**config.mk**
```make
export PLATFORM = ihp-sg13g2
export DESIGN_NAME = uart_loader
export DESIGN_NICKNAME = d
export VERILOG_FILES = /design/src/rtl/uart_loader.sv
export SDC_FILE = /design/constraint.sdc
export NUM_CORES = 1
export LEC_CHECK = 0
export ABC_CLOCK_PERIOD_IN_PS = 1700
export BUFFER_PORTS_ARGS = -buffer_cell sg13g2_buf_2
export CAP_MARGIN = 20
export CORE_ASPECT_RATIO = 1.25
export CORE_UTILIZATION = 60
export CTS_CLUSTER_SIZE = 7
export DETAILED_ROUTE_END_ITERATION = 6
export PLACE_DENSITY = 0.89
export SYNTH_ARGS = -nofsm -noshare
export SYNTH_HDL_FRONTEND = slang
export SYNTH_SLANG_ARGS = --single-unit
export TNS_END_PERCENT = 20
```
**constraint.sdc**
```tcl
create_clock -name clk -period 1.7 [get_ports clk]
set_clock_uncertainty 0.2 [all_clocks]
set_input_delay 0.425 -clock clk [delete_from_list [all_inputs] [get_ports clk]]
set_output_delay 0.425 -clock clk [all_outputs]
set_load 0.03 [all_outputs]
```
**src/rtl/uart_loader.sv**
```systemverilog
// UART host-link loader: 8N1 receiver plus frame parser that turns
// A5/addr/len/payload frames into 32-bit word writes on a valid/ready port.
module uart_loader #(
  parameter int unsigned CLK_HZ     = 100800000,
  parameter int unsigned SCLK_HZ    = 115200,
  parameter int unsigned ADDR_WIDTH = 16
) (
  input  logic                  clk,
  input  logic                  reset,
  input  logic                  uart_rxd,
  output logic                  mem_valid,
  input  logic                  mem_ready,
  output logic [ADDR_WIDTH-1:0] mem_addr,
  output logic [31:0]           mem_d,
  output logic                  busy,
  output logic                  done,
  output logic                  err_frame,
  output logic                  err_overrun,
  input  logic                  err_clear
);

  localparam int unsigned DIV = CLK_HZ / SCLK_HZ;
  localparam int unsigned CW  = (DIV > 2) ? $clog2(DIV) : 1;
  localparam logic [CW-1:0] CNT_HALF = CW'(DIV / 2 - 1);
  localparam logic [CW-1:0] CNT_FULL = CW'(DIV - 1);
  localparam logic [7:0]    SYNC_BYTE = 8'hA5;

  typedef enum logic [1:0] {RX_IDLE, RX_START, RX_DATA, RX_STOP} rx_state_e;
  typedef enum logic [2:0] {P_SYNC, P_ADDR0, P_ADDR1, P_LEN, P_DATA, P_LAST} p_state_e;

  logic                  rxd_meta_q, rxd_sync_q;
  rx_state_e             rx_state_q, rx_state_d;
  logic                  armed_q, armed_d;
  logic [CW-1:0]         cnt_q, cnt_d;
  logic [2:0]            bit_cnt_q, bit_cnt_d;
  logic [7:0]            shift_q, shift_d;
  logic                  byte_valid_q, byte_valid_d;
  logic                  ferr_q, ferr_d;

  p_state_e              p_state_q, p_state_d;
  logic [7:0]            addr_lo_q, addr_lo_d;
  logic [ADDR_WIDTH-1:0] waddr_q, waddr_d;
  logic [7:0]            words_q, words_d;
  logic [1:0]            idx_q, idx_d;
  logic [23:0]           word_q, word_d;
  logic                  mem_valid_q, mem_valid_d;
  logic [ADDR_WIDTH-1:0] mem_addr_q, mem_addr_d;
  logic [31:0]           mem_d_q, mem_d_d;
  logic                  busy_q, busy_d;
  logic                  done_q, done_d;
  logic                  err_frame_q, err_frame_d;
  logic                  err_overrun_q, err_overrun_d;

  logic                  accept_c;
  logic [31:0]           full_word_c;

  // Bit receiver: start-edge detect, mid-bit sampling, stop check
  always_comb begin
    rx_state_d   = rx_state_q;
    armed_d      = armed_q;
    cnt_d        = cnt_q;
    bit_cnt_d    = bit_cnt_q;
    shift_d      = shift_q;
    byte_valid_d = 1'b0;
    ferr_d       = 1'b0;
    case (rx_state_q)
      RX_IDLE: begin
        armed_d = rxd_sync_q;
        if (armed_q && !rxd_sync_q) begin
          rx_state_d = RX_START;
          cnt_d      = CNT_HALF;
        end
      end
      RX_START: begin
        if (cnt_q == '0) begin
          armed_d = 1'b0;
          if (!rxd_sync_q) begin
            rx_state_d = RX_DATA;
            bit_cnt_d  = 3'd0;
            cnt_d      = CNT_FULL;
          end else begin
            rx_state_d = RX_IDLE;
          end
        end else begin
          cnt_d = cnt_q - CW'(1);
        end
      end
      RX_DATA: begin
        if (cnt_q == '0) begin
          shift_d = {rxd_sync_q, shift_q[7:1]};
          cnt_d   = CNT_FULL;
          if (bit_cnt_q == 3'd7) rx_state_d = RX_STOP;
          else                   bit_cnt_d  = bit_cnt_q + 3'd1;
        end else begin
          cnt_d = cnt_q - CW'(1);
        end
      end
      RX_STOP: begin
        if (cnt_q == '0) begin
          byte_valid_d = rxd_sync_q;
          ferr_d       = !rxd_sync_q;
          rx_state_d   = RX_IDLE;
          // Re-arm only after the line has been seen high again
          armed_d      = 1'b0;
        end else begin
          cnt_d = cnt_q - CW'(1);
        end
      end
      default: rx_state_d = RX_IDLE;
    endcase
  end

  assign accept_c    = mem_valid_q & mem_ready;
  assign full_word_c = {shift_q, word_q};

  // Frame parser and memory write port
  always_comb begin
    p_state_d     = p_state_q;
    addr_lo_d     = addr_lo_q;
    waddr_d       = waddr_q;
    words_d       = words_q;
    idx_d         = idx_q;
    word_d        = word_q;
    mem_valid_d   = mem_valid_q;
    mem_addr_d    = mem_addr_q;
    mem_d_d       = mem_d_q;
    busy_d        = busy_q;
    done_d        = 1'b0;
    err_frame_d   = (err_frame_q & ~err_clear) | ferr_q;
    err_overrun_d = err_overrun_q & ~err_clear;

    if (accept_c) begin
      mem_valid_d = 1'b0;
      if (p_state_q == P_LAST) begin
        done_d    = 1'b1;
        busy_d    = 1'b0;
        p_state_d = P_SYNC;
      end
    end

    if (ferr_q) begin
      p_state_d = P_SYNC;
      busy_d    = 1'b0;
    end else if (byte_valid_q) begin
      case (p_state_q)
        P_SYNC: begin
          if (shift_q == SYNC_BYTE) begin
            p_state_d = P_ADDR0;
            busy_d    = 1'b1;
          end
        end
        P_ADDR0: begin
          addr_lo_d = shift_q;
          p_state_d = P_ADDR1;
        end
        P_ADDR1: begin
          waddr_d   = ADDR_WIDTH'({shift_q, addr_lo_q});
          p_state_d = P_LEN;
        end
        P_LEN: begin
          words_d   = shift_q;
          idx_d     = 2'd0;
          p_state_d = P_DATA;
        end
        P_DATA: begin
          if (idx_q != 2'd3) begin
            word_d = {shift_q, word_q[23:8]};
            idx_d  = idx_q + 2'd1;
          end else begin
            idx_d   = 2'd0;
            waddr_d = waddr_q + ADDR_WIDTH'(1);
            words_d = words_q - 8'd1;
            // A write being accepted this cycle frees the port for the new word
            if (!mem_valid_q || mem_ready) begin
              mem_valid_d = 1'b1;
              mem_addr_d  = waddr_q;
              mem_d_d     = full_word_c;
              if (words_q == 8'd0) p_state_d = P_LAST;
            end else begin
              err_overrun_d = 1'b1;
              if (words_q == 8'd0) begin
                done_d    = 1'b1;
                busy_d    = 1'b0;
                p_state_d = P_SYNC;
              end
            end
          end
        end
        default: ;
      endcase
    end
  end

  // State registers, synchronous active-low reset
  always_ff @(posedge clk) begin
    if (!reset) begin
      rxd_meta_q    <= 1'b1;
      rxd_sync_q    <= 1'b1;
      rx_state_q    <= RX_IDLE;
      armed_q       <= 1'b0;
      cnt_q         <= '0;
      bit_cnt_q     <= 3'd0;
      shift_q       <= 8'd0;
      byte_valid_q  <= 1'b0;
      ferr_q        <= 1'b0;
      p_state_q     <= P_SYNC;
      addr_lo_q     <= 8'd0;
      waddr_q       <= '0;
      words_q       <= 8'd0;
      idx_q         <= 2'd0;
      word_q        <= 24'd0;
      mem_valid_q   <= 1'b0;
      mem_addr_q    <= '0;
      mem_d_q       <= 32'd0;
      busy_q        <= 1'b0;
      done_q        <= 1'b0;
      err_frame_q   <= 1'b0;
      err_overrun_q <= 1'b0;
    end else begin
      rxd_meta_q    <= uart_rxd;
      rxd_sync_q    <= rxd_meta_q;
      rx_state_q    <= rx_state_d;
      armed_q       <= armed_d;
      cnt_q         <= cnt_d;
      bit_cnt_q     <= bit_cnt_d;
      shift_q       <= shift_d;
      byte_valid_q  <= byte_valid_d;
      ferr_q        <= ferr_d;
      p_state_q     <= p_state_d;
      addr_lo_q     <= addr_lo_d;
      waddr_q       <= waddr_d;
      words_q       <= words_d;
      idx_q         <= idx_d;
      word_q        <= word_d;
      mem_valid_q   <= mem_valid_d;
      mem_addr_q    <= mem_addr_d;
      mem_d_q       <= mem_d_d;
      busy_q        <= busy_d;
      done_q        <= done_d;
      err_frame_q   <= err_frame_d;
      err_overrun_q <= err_overrun_d;
    end
  end

  assign mem_valid   = mem_valid_q;
  assign mem_addr    = mem_addr_q;
  assign mem_d       = mem_d_q;
  assign busy        = busy_q;
  assign done        = done_q;
  assign err_frame   = err_frame_q;
  assign err_overrun = err_overrun_q;

endmodule

```
==> results.sh, run 1 <==
export IMPL_vias=6297
export IMPL_fp_dieW_um=168
export IMPL_final_hold_viol_count=0
export IMPL_netlist_area_um2=13200
export IMPL_antenna_cells=0
export IMPL_setup_violations=0
export IMPL_ys_seq_area_frac=0.525
export IMPL_p_comb_frac=0.023
export IMPL_synth_area_leaders="dfrbpq_1 53%, mux2_1 7.7%, a21oi_1 5.5%"
export IMPL_hold_class="in2reg"
export IMPL_slowest_delay_ns=0.27
export IMPL_peakVddDrop_uv=8760
export IMPL_globalRouteTotalUtil=0.107
export IMPL_cts_resized_gates=0
export IMPL_synth_common_cells="142 x dfrbpq_1, 81 x a21oi_1, 78 x nand2_1"
export IMPL_insertion_delay_ns=0.37
export IMPL_cp_num_buf_inv=1
export IMPL_drive_gt1_frac=0.130
export IMPL_drv_cap=0
export IMPL_leakagePower_nw=430
export IMPL_drc=0
export IMPL_power_total_mw=8.78
export IMPL_rows=43
export IMPL_ys_ff_latch=142
export IMPL_synth_top_area_share=0.525
export IMPL_htree_levels=5
export IMPL_synth_ff_type="dfrbpq_1"
export IMPL_nets=1059
export IMPL_fin_crit_ns=1.60
export IMPL_grt_max_degree=17
export IMPL_synth_cell_type_count=34
export IMPL_startpoint_type="flip-flop"
export IMPL_wl_per_cell_um=24.4
export IMPL_sequentialPowerShare=0.519
export IMPL_crit_path_top_delay_cell="nand2_1"
export IMPL_initial_core_util=0.615
export IMPL_clkPwrFrac=0.458
export IMPL_critPathCaptureType="flip-flop"
export IMPL_clk_pin_slew_ns=0.03
export IMPL_p_int_mw=7.42
export IMPL_p_switching_mw=1.36
export IMPL_place_hpwl_mm=17.8
export IMPL_fin_area_um2=16600
export IMPL_globalRoute_totalOverflow=0
export IMPL_fillCellCount=857
export IMPL_critical_path_required_ns=1.74
export IMPL_synth_warnings=1
export IMPL_crit_family="simple AND/OR/NAND/NOR gates"
export IMPL_ant_nets=0
export IMPL_max_slew_worst_pin_slew_ns=0.340
export IMPL_grt_pass1_wl_mm=41.6
export IMPL_period_share=0.942
export IMPL_yosysMostFrequentCell="dfrbpq_1"
export IMPL_crit_chain="nand2b_1 > nor2_1 > nand2_1 > buf_2 > o21ai_1 > a21oi_1"
export IMPL_cts_max_path_buffers=3
export IMPL_slew_headroom=0.864
export IMPL_io_pins=58
export IMPL_place_area_um2=15000
export IMPL_outcome="finished, violations left"
export IMPL_cts_setup_buffers=0
export IMPL_antenna_found_initial=0
export IMPL_violations="max-fanout violations"
export IMPL_drt_iter0_markers=512
export IMPL_fin_util=0.769
export IMPL_postSynthAreaPerCell_um2=17.2
export IMPL_syn_instance_count=772
export IMPL_criticalPathCategory="reg2reg"
export IMPL_p_per_area_nw_per_um2=530
export IMPL_max_clock_freq_mhz=624
export IMPL_worst_hold_slack_ns=0.0184
export IMPL_critPathMaxFanout=7
export IMPL_drv_fanout=1
export IMPL_die_area_um2=33800
export IMPL_cts_tree="built"
export IMPL_die_height_um=201
export IMPL_worstPathArrival_ns=1.64
export IMPL_design_core_area_um2=21500
export IMPL_holdBufCountCts=0
export IMPL_io_buffers=57
export IMPL_dr_pass1_iters=4
export IMPL_swShare=0.155
export IMPL_numCtsBuffers=49
export IMPL_synth_largest_area_cell="dfrbpq_1"
export IMPL_grt_pass1_vias=6089
export IMPL_wl_mm=26.0
export IMPL_vias_per_cell=5.91
export IMPL_synthToLayoutAreaGrowth_pct=25.1
export IMPL_ctsRootBufferMaster="buf_8"
export IMPL_n_tap_cell=0
export IMPL_slew_viol_final=0
export IMPL_gp_congestion=0.483
export IMPL_clock_sinks=142
[through the flow]
step,TNS [ns],setup WS (ns),cells
after detailed placement,0,0.163,1003
after global placement,0,0.183,1003
final,0,0.0979,1066
after floorplan,0,0.227,913
after CTS,0,0.0898,1066
after global routing,-0.00529,-0.00529,1066
[layer usage]
| layer | global-route usage | part of all wire | wire length (um) |
|---|---|---|---|
| Metal5 | 0 | 0.00035 | 9 |
| Metal4 | 0.00359 | 0.043 | 1120 |
| Metal3 | 0.144 | 0.40 | 10300 |
| Metal2 | 0.303 | 0.56 | 14600 |
[path summary, 6_finish.rpt]
check	slack (ns)	to	depth (start not counted)	startpoint
worst max register to register	0.1	waddr_q[2]	6	ferr_q
worst min register to register	0.07	rxd_sync_q	1	rxd_meta_q
worst min-delay path	0.02	rxd_meta_q	2	uart_rxd
worst max-delay path	0.1	waddr_q[2]	6	ferr_q
[flip-flops by register name, summed over array words and instances (netlist names), 2 cells and up]
signal	count
word_q	24
cnt_q	10
mem_d	32
waddr_q	16
shift_q	8
words_q	8
mem_addr	16
addr_lo_q	8
bit_cnt_q	3
rx_state_q	2
idx_q	2
p_state_q	3
[layout make-up]
| cell class | instances | area, um2 | area share |
|---|---|---|---|
| timing repair buffer | 156 | 1400 | 0.0848 |
| clock buffer | 49 | 1500 | 0.0908 |
| clock inverter | 14 | 76.2 | 0.00460 |
| sequential | 142 | 6960 | 0.420 |
| inverter | 20 | 109 | 0.00657 |
| multi-input combinational | 543 | 5480 | 0.331 |
| tie | 142 | 1030 | 0.0622 |
[power by group through the flow]
stage / Combinational [mW] / Clock, mW / Sequential [mW]
global route: 0.222 / 4.21 / 4.56
floorplan: 0.138 / 0 / 4.59
detailed placement: 0.186 / 0 / 4.60
finish: 0.199 / 4.02 / 4.56
CTS: 0.187 / 4.03 / 4.56
global placement: 0.183 / 0 / 4.60
[cell families after synthesis]
logic type | share of synthesized area
buffers and inverters | 0.0600
AND/OR/NAND/NOR | 0.219
other | 0.000548
AO/OA/AOI/OAI | 0.118
multiplexers | 0.0767
XOR/XNOR | 0.00110
flip-flops | 0.525
[layout by cell type (no fill, tap or decap), drive strengths merged, types with 11 or more instances in the layout]
| cell | Yosys | layout |
|---|---|---|
| a21oi | 82 | 82 |
| a22oi | 15 | 15 |
| and2 | 64 | 64 |
| buf | 66 | 205 |
| dfrbpq | 142 | 142 |
| inv | 20 | 34 |
| mux2 | 56 | 56 |
| nand2 | 79 | 79 |
| nand2b | 51 | 51 |
| nand3 | 15 | 15 |
| nor2 | 38 | 38 |
| nor2b | 11 | 11 |
| nor3 | 17 | 17 |
| nor4 | 13 | 13 |
| o21ai | 52 | 52 |
| tiehi | 1 | 142 |
No activity file was read; power rests on OpenSTA's default activity.
==> run 2: changes to the inputs <==
--- a/config.mk
+++ b/config.mk
@@ -5,11 +5,12 @@
 export SDC_FILE = /design/constraint.sdc
 export NUM_CORES = 1
 export LEC_CHECK = 0
+export ABC_AREA = 1
 export ABC_CLOCK_PERIOD_IN_PS = 1700
 export BUFFER_PORTS_ARGS = -buffer_cell sg13g2_buf_2
 export CAP_MARGIN = 20
 export CORE_ASPECT_RATIO = 1.25
-export CORE_UTILIZATION = 60
+export CORE_UTILIZATION = 59
 export CTS_CLUSTER_SIZE = 7
 export DETAILED_ROUTE_END_ITERATION = 6
 export PLACE_DENSITY = 0.89
==> results.sh, run 2 <==
export IMPL_dr_pass1_iters=5
export IMPL_clock_sinks=142
export IMPL_routed_wl_metal3_mm=8.73
export IMPL_fin_crit_ns=1.71
export IMPL_vias_per_cell=6.10
export IMPL_netlist_area_um2=11900
export IMPL_drive_gt1_frac=0.170
export IMPL_finalNonFillerCells=1054
export IMPL_synth_top_area_share=0.586
export IMPL_fillCellCount=659
export IMPL_synth_area_leaders="dfrbpq_1 59%, a21oi_1 11%, o21ai_1 9.9%"
export IMPL_io_buffers=57
export IMPL_critical_path_required_ns=1.72
export IMPL_globalRoute_totalOverflow=0
export IMPL_antenna_found_initial=0
export IMPL_wl_metal4_mm=2.24
export IMPL_n_tap_cell=0
export IMPL_synthToLayoutAreaGrowth_pct=32.9
export IMPL_worst_hold_slack_ns=0.0243
export IMPL_clkPwrFrac=0.405
export IMPL_postSynthAreaPerCell_um2=16.3
export IMPL_numCtsBuffers=49
export IMPL_slew_headroom=0.882
export IMPL_synth_ff_type="dfrbpq_1"
export IMPL_leakagePower_nw=372
export IMPL_wirelength_metal2_mm=14.8
export IMPL_holdBufCountCts=0
export IMPL_place_hpwl_mm=16.7
export IMPL_sequentialPowerShare=0.486
export IMPL_multi_input_area_um2=4090
export IMPL_final_hold_viol_count=0
export IMPL_p_per_area_nw_per_um2=631
export IMPL_globalRouteTotalUtil=0.106
export IMPL_wl_mm=25.8
export IMPL_crit_chain="nor2_2 > nand2_2 > nor2_2 > nand2b_2 > nor3_2 > nand2b_2 > nor3_2 > inv_2 > nor2_2 > buf_1 > buf_1 > buf_1 > nor2_1 > nor3_1"
export IMPL_max_slew_worst_pin_slew_ns=0.295
export IMPL_fp_dieW_um=162
export IMPL_ctsRootBufferMaster="buf_8"
export IMPL_highest_layer="Metal5"
export IMPL_p_int_mw=7.98
export IMPL_rows=41
export IMPL_final_common_cell="tiehi"
export IMPL_drc=0
export IMPL_max_clock_freq_mhz=584
export IMPL_vias=6425
export IMPL_die_height_um=194
export IMPL_p_switching_mw=1.98
export IMPL_period_share=1.01
export IMPL_nets=1047
export IMPL_initial_core_util=0.607
export IMPL_largest_reg_flops=32
export IMPL_grt_max_degree=17
export IMPL_criticalPathCategory="reg2reg"
export IMPL_setup_violations=4
export IMPL_critPathMaxFanout=4
export IMPL_hold_class="in2reg"
export IMPL_peakVddDrop_uv=9630
export IMPL_clk_pin_slew_ns=0.02
export IMPL_cts_tree="built"
export IMPL_register_area_um2=6960
export IMPL_gp_congestion=0.446
export IMPL_r2r_slack_ns=-0.01
export IMPL_antenna_cells=0
export IMPL_fin_ws_ns=-0.0120
export IMPL_slowest_delay_ns=0.18
export IMPL_drv_fanout=1
export IMPL_die_area_um2=31300
export IMPL_htree_levels=5
export IMPL_synth_common_cells="142 x dfrbpq_1, 141 x a21oi_1, 129 x o21ai_1"
export IMPL_slew_viol_final=0
export IMPL_outcome="finished, violations left"
export IMPL_io_pins=58
export IMPL_violations="max-fanout violations, negative setup slack"
export IMPL_p_comb_frac=0.109
export IMPL_grt_pass1_vias=5809
export IMPL_worstPathArrival_ns=1.73
export IMPL_rsz0062_at_grt="yes"
export IMPL_power_total_mw=9.96
export IMPL_ys_seq_area_frac=0.586
export IMPL_final_cell_mix="142 x tiehi, 141 x a21oi_1, 138 x dfrbpq_1"
export IMPL_design_core_area_um2=19600
export IMPL_synth_largest_area_cell="dfrbpq_1"
export IMPL_wl_per_cell_um=24.5
export IMPL_yosysMostFrequentCell="dfrbpq_1"
export IMPL_drv_cap=0
export IMPL_crit_path_top_delay_cell="dfrbpq_2"
export IMPL_ant_nets=0
export IMPL_swShare=0.199
export IMPL_syn_instance_count=727
export IMPL_place_ws_ns=-0.0464
export IMPL_ys_ff_latch=142
export IMPL_drt_iter0_markers=571
export IMPL_insertion_delay_ns=0.37
export IMPL_dp_cells=966
export IMPL_critPathCaptureType="flip-flop"
export IMPL_synth_cell_type_count=27
export IMPL_synth_warnings=1
export IMPL_grt_pass1_wl_mm=38.2
export IMPL_startpoint_type="flip-flop"
export IMPL_cts_max_path_buffers=3
-- run 2: cell types whose count changed in the layout (fill, tap and decap cells not counted), sizes merged, moves of 43 or more --
cell | before | now
inv | 34 | 111
o21ai | 52 | 129
mux2 | 56 | 0
nand2b | 51 | 8
a21oi | 82 | 142
and2 | 64 | 2
-- run 2: final timing paths --
kind,start,depth (start not counted),to
hold / removal,uart_rxd,2,rxd_meta_q
setup reg to reg,cnt_q[0],14,rx_state_q[1]
hold reg to reg,rxd_meta_q,1,rxd_sync_q
setup / recovery,cnt_q[0],14,rx_state_q[1]
-- run 2: stage by stage --
stage          utilization  area [um2]  TNS (ns)
2_1_floorplan            -       12900         0
3_3_place_gp         0.708       13800         0
3_5_place_dp         0.708       13800    -0.176
4_1_cts              0.792       15500         0
5_1_grt              0.806       15800     -3.79
6_report             0.806       15800   -0.0215
-- run 2: cell families after synthesis --
logic type / count (synthesis) / share of synthesized area
other: 1 / 0.000612
buffers and inverters: 140 / 0.0731
AO/OA/AOI/OAI: 289 / 0.228
AND/OR/NAND/NOR: 153 / 0.109
XOR/XNOR: 2 / 0.00245
flip-flops: 142 / 0.586
-- run 2: cell type report --
type	instances	area share
Sequential cell	142	0.441
Clock buffer	49	0.0954
Inverter	97	0.0349
Multi-Input combinational cell	444	0.259
Tie cell	142	0.0653
Timing Repair Buffer	166	0.0990
Clock inverter	14	0.00483
-- run 2: repair_timing --
item | 4_1_cts | 5_1_grt
gates resized for setup | 4 | 36
setup buffers | 7 | 18
gates cloned | 0 | 0
endpoints found under the setup margin | 13 | 56
pin swaps | 4 | 9
-- run 2: metal layers --
| layer | track usage | up-vias |
|---|---|---|
| Metal4 | 0.00660 | 12 |
| Metal1 | - | 3075 |
| Metal2 | 0.320 | 2939 |
| Metal5 | 0 | - |
| Metal3 | 0.124 | 399 |
-- run 2: power by group through the flow --
| stage | registers [mW] | logic [mW] | clock network [mW] |
|---|---|---|---|
| CTS | 4.84 | 0.904 | 4.03 |
| detailed placement | 4.87 | 0.806 | 0 |
| global placement | 4.86 | 0.765 | 0 |
| floorplan | 4.84 | 0.584 | 0 |
| finish | 4.84 | 1.09 | 4.03 |
| global route | 4.85 | 1.19 | 4.20 |
-- run 2: worst max-delay path: cells and delay by family (launching register included) --
kind	cells	cell delay (ns)
and+or+nand+nor	10	0.88
buffers and inverters	4	0.30
DFF	1	0.18
==> run 3: changes to the inputs <==
--- a/config.mk
+++ b/config.mk
@@ -6,7 +6,7 @@
 export NUM_CORES = 1
 export LEC_CHECK = 0
 export ABC_AREA = 1
-export ABC_CLOCK_PERIOD_IN_PS = 1700
+export ABC_CLOCK_PERIOD_IN_PS = 1800
 export BUFFER_PORTS_ARGS = -buffer_cell sg13g2_buf_2
 export CAP_MARGIN = 20
 export CORE_ASPECT_RATIO = 1.25
==> constraint.sdc (replaced) <==
create_clock -name clk -period 1.8 [get_ports clk]
set_clock_uncertainty 0.2 [all_clocks]
set_input_delay 0.45 -clock clk [delete_from_list [all_inputs] [get_ports clk]]
set_output_delay 0.45 -clock clk [all_outputs]
set_load 0.03 [all_outputs]
==> results.sh, run 3 (same netlist as run 2, synthesis figures left out) <==
export IMPL_wl_per_cell_um=24.5
export IMPL_hp_start="uart_rxd"
export IMPL_ctsRootBufferMaster="buf_8"
export IMPL_cts_max_path_buffers=3
export IMPL_p_comb_frac=0.104
export IMPL_criticalPathCategory="reg2reg"
export IMPL_fp_dieW_um=162
export IMPL_crit_chain="nor2_2 > nand2_2 > nor2_2 > nand2b_2 > nor3_2 > nand2b_2 > nor3_2 > inv_2 > nor2_2 > nand2_2 > inv_2 > nor2_2 > nand2_2 > nand2_1 > a21oi_1"
export IMPL_drt_iter0_markers=656
export IMPL_place_ws_ns=0.0674
export IMPL_numCtsBuffers=49
export IMPL_cp_depth=15
export IMPL_largest_reg_flops=32
export IMPL_final_common_cell="tiehi"
export IMPL_highest_layer="Metal5"
export IMPL_antenna_found_initial=0
export IMPL_critPathCaptureType="flip-flop"
export IMPL_period_share=0.994
export IMPL_holdBufCountCts=0
export IMPL_max_slew_worst_pin_slew_ns=0.330
export IMPL_gp_congestion=0.448
export IMPL_globalRoute_totalOverflow=0
export IMPL_violations="max-fanout violations"
export IMPL_design_core_area_um2=19600
export IMPL_place_hpwl_mm=16.7
export IMPL_place_area_um2=13700
export IMPL_antenna_cells=0
export IMPL_drive_gt1_frac=0.151
export IMPL_die_height_um=194
export IMPL_slew_viol_final=0
export IMPL_crit_path_top_delay_cell="dfrbpq_2"
export IMPL_fin_util=0.792
export IMPL_r2r_slack_ns=0.01
export IMPL_grt_max_degree=17
export IMPL_clkPwrFrac=0.408
export IMPL_swShare=0.200
export IMPL_outcome="finished, violations left"
export IMPL_fin_area_um2=15500
export IMPL_clk_pin_slew_ns=0.02
export IMPL_critical_path_required_ns=1.83
export IMPL_reg2reg_depth=15
export IMPL_htree_levels=5
export IMPL_wl_metal4_mm=2.18
export IMPL_io_pins=58
export IMPL_final_hold_viol_count=0
export IMPL_leakagePower_nw=382
export IMPL_globalRouteTotalUtil=0.109
export IMPL_rows=41
export IMPL_drc=0
export IMPL_path_common_cell="nor2_2"
export IMPL_slowest_delay_ns=0.19
export IMPL_r2r_end="cnt_q[6]"
export IMPL_startpoint_type="flip-flop"
export IMPL_grt_pass1_vias=5814
export IMPL_clock_sinks=142
export IMPL_p_per_area_nw_per_um2=604
export IMPL_vias_per_cell=6.08
export IMPL_io_buffers=57
export IMPL_wirelength_metal2_mm=14.6
export IMPL_hold_path_depth=2
export IMPL_setup_violations=0
export IMPL_max_clock_freq_mhz=559
export IMPL_vias=6360
export IMPL_peakVddDrop_uv=11200
export IMPL_die_area_um2=31300
export IMPL_insertion_delay_ns=0.37
export IMPL_sequentialPowerShare=0.489
export IMPL_initial_core_util=0.607
export IMPL_r2r_start="cnt_q[1]"
export IMPL_fin_crit_ns=1.79
export IMPL_p_switching_mw=1.87
export IMPL_wl_mm=25.6
export IMPL_dr_pass1_iters=5
export IMPL_hold_class="in2reg"
export IMPL_fin_ws_ns=0.0107
export IMPL_ant_nets=0
export IMPL_synthToLayoutAreaGrowth_pct=30.6
export IMPL_hold_path_end="rxd_meta_q"
export IMPL_drv_fanout=1
export IMPL_cp_num_buf_inv=2
export IMPL_p_int_mw=7.49
export IMPL_crit_family="simple AND/OR/NAND/NOR gates"
export IMPL_drv_cap=0
export IMPL_worstPathArrival_ns=1.82
export IMPL_finalNonFillerCells=1046
export IMPL_routed_wl_metal3_mm=8.67
export IMPL_final_cell_mix="142 x tiehi, 141 x a21oi_1, 140 x dfrbpq_1"
export IMPL_critPathMaxFanout=6
export IMPL_nets=1039
export IMPL_cts_tree="built"
export IMPL_n_tap_cell=0
export IMPL_grt_pass1_wl_mm=39.2
export IMPL_slew_headroom=0.868
export IMPL_dp_cells=964
[run 3: stage by stage]
step / power [mW] / hold WS, ns / TNS, ns
floorplan: 5.13 / 0.0526 / 0
global placement: 5.26 / 0.0550 / 0
detailed placement: 5.28 / 0.0594 / 0
CTS: 9.10 / 0.0394 / 0
global route: 9.63 / 0.0418 / -1.29
finish: 9.36 / 0.0510 / 0
[run 3: what timing repair did]
action	in CTS	in global routing
gates resized for setup	0	21
pin swaps	1	9
setup buffers	1	18
endpoints found under the setup margin	1	39
[run 3: worst register-to-register path: cells and delay by family (launching register included)]
kind                   cells  stage delay, ns
AO/OA/AOI/OAI              1            0.08
buffers and inverters      2            0.11
flip-flops                 1            0.19
AND/OR/NAND/NOR           12            1.07
[run 3: how the worst max path moves through the flow]
stage,slack [ns],end,from
after floorplan,0.20,waddr_q[14],waddr_q[1]
after global placement,0.13,cnt_q[1],cnt_q[0]
after detailed placement,0.07,cnt_q[0],cnt_q[0]
after CTS,0.02,cnt_q[0],cnt_q[0]
after global routing,-0.1,cnt_q[9],cnt_q[1]
final,0.01,cnt_q[6],cnt_q[1]
[run 3: power by group through the flow]
| stage | logic, mW | registers (mW) | clock network (mW) |
|---|---|---|---|
| after floorplan | 0.551 | 4.57 | 0 |
| after global placement | 0.659 | 4.60 | 0 |
| after detailed placement | 0.679 | 4.60 | 0 |
| after CTS | 0.713 | 4.57 | 3.82 |
| after global routing | 1.06 | 4.59 | 3.99 |
| final | 0.971 | 4.58 | 3.82 |
[run 3: layout make-up]
| cell class | count | area, um2 |
|---|---|---|
| Clock inverter | 14 | 76.2 |
| Timing Repair Buffer | 158 | 1310 |
| Sequential cell | 142 | 6960 |
| Clock buffer | 49 | 1500 |
| Inverter | 97 | 543 |
| Fill cell | 678 | 4060 |
| Tie cell | 142 | 1030 |
| Multi-Input combinational cell | 444 | 4080 |
[run 3: metal layers]
layer	vias up	track usage
Metal1	3062	-
Metal2	2910	0.328
Metal3	370	0.129
Metal4	18	0.00484
Metal5	-	0
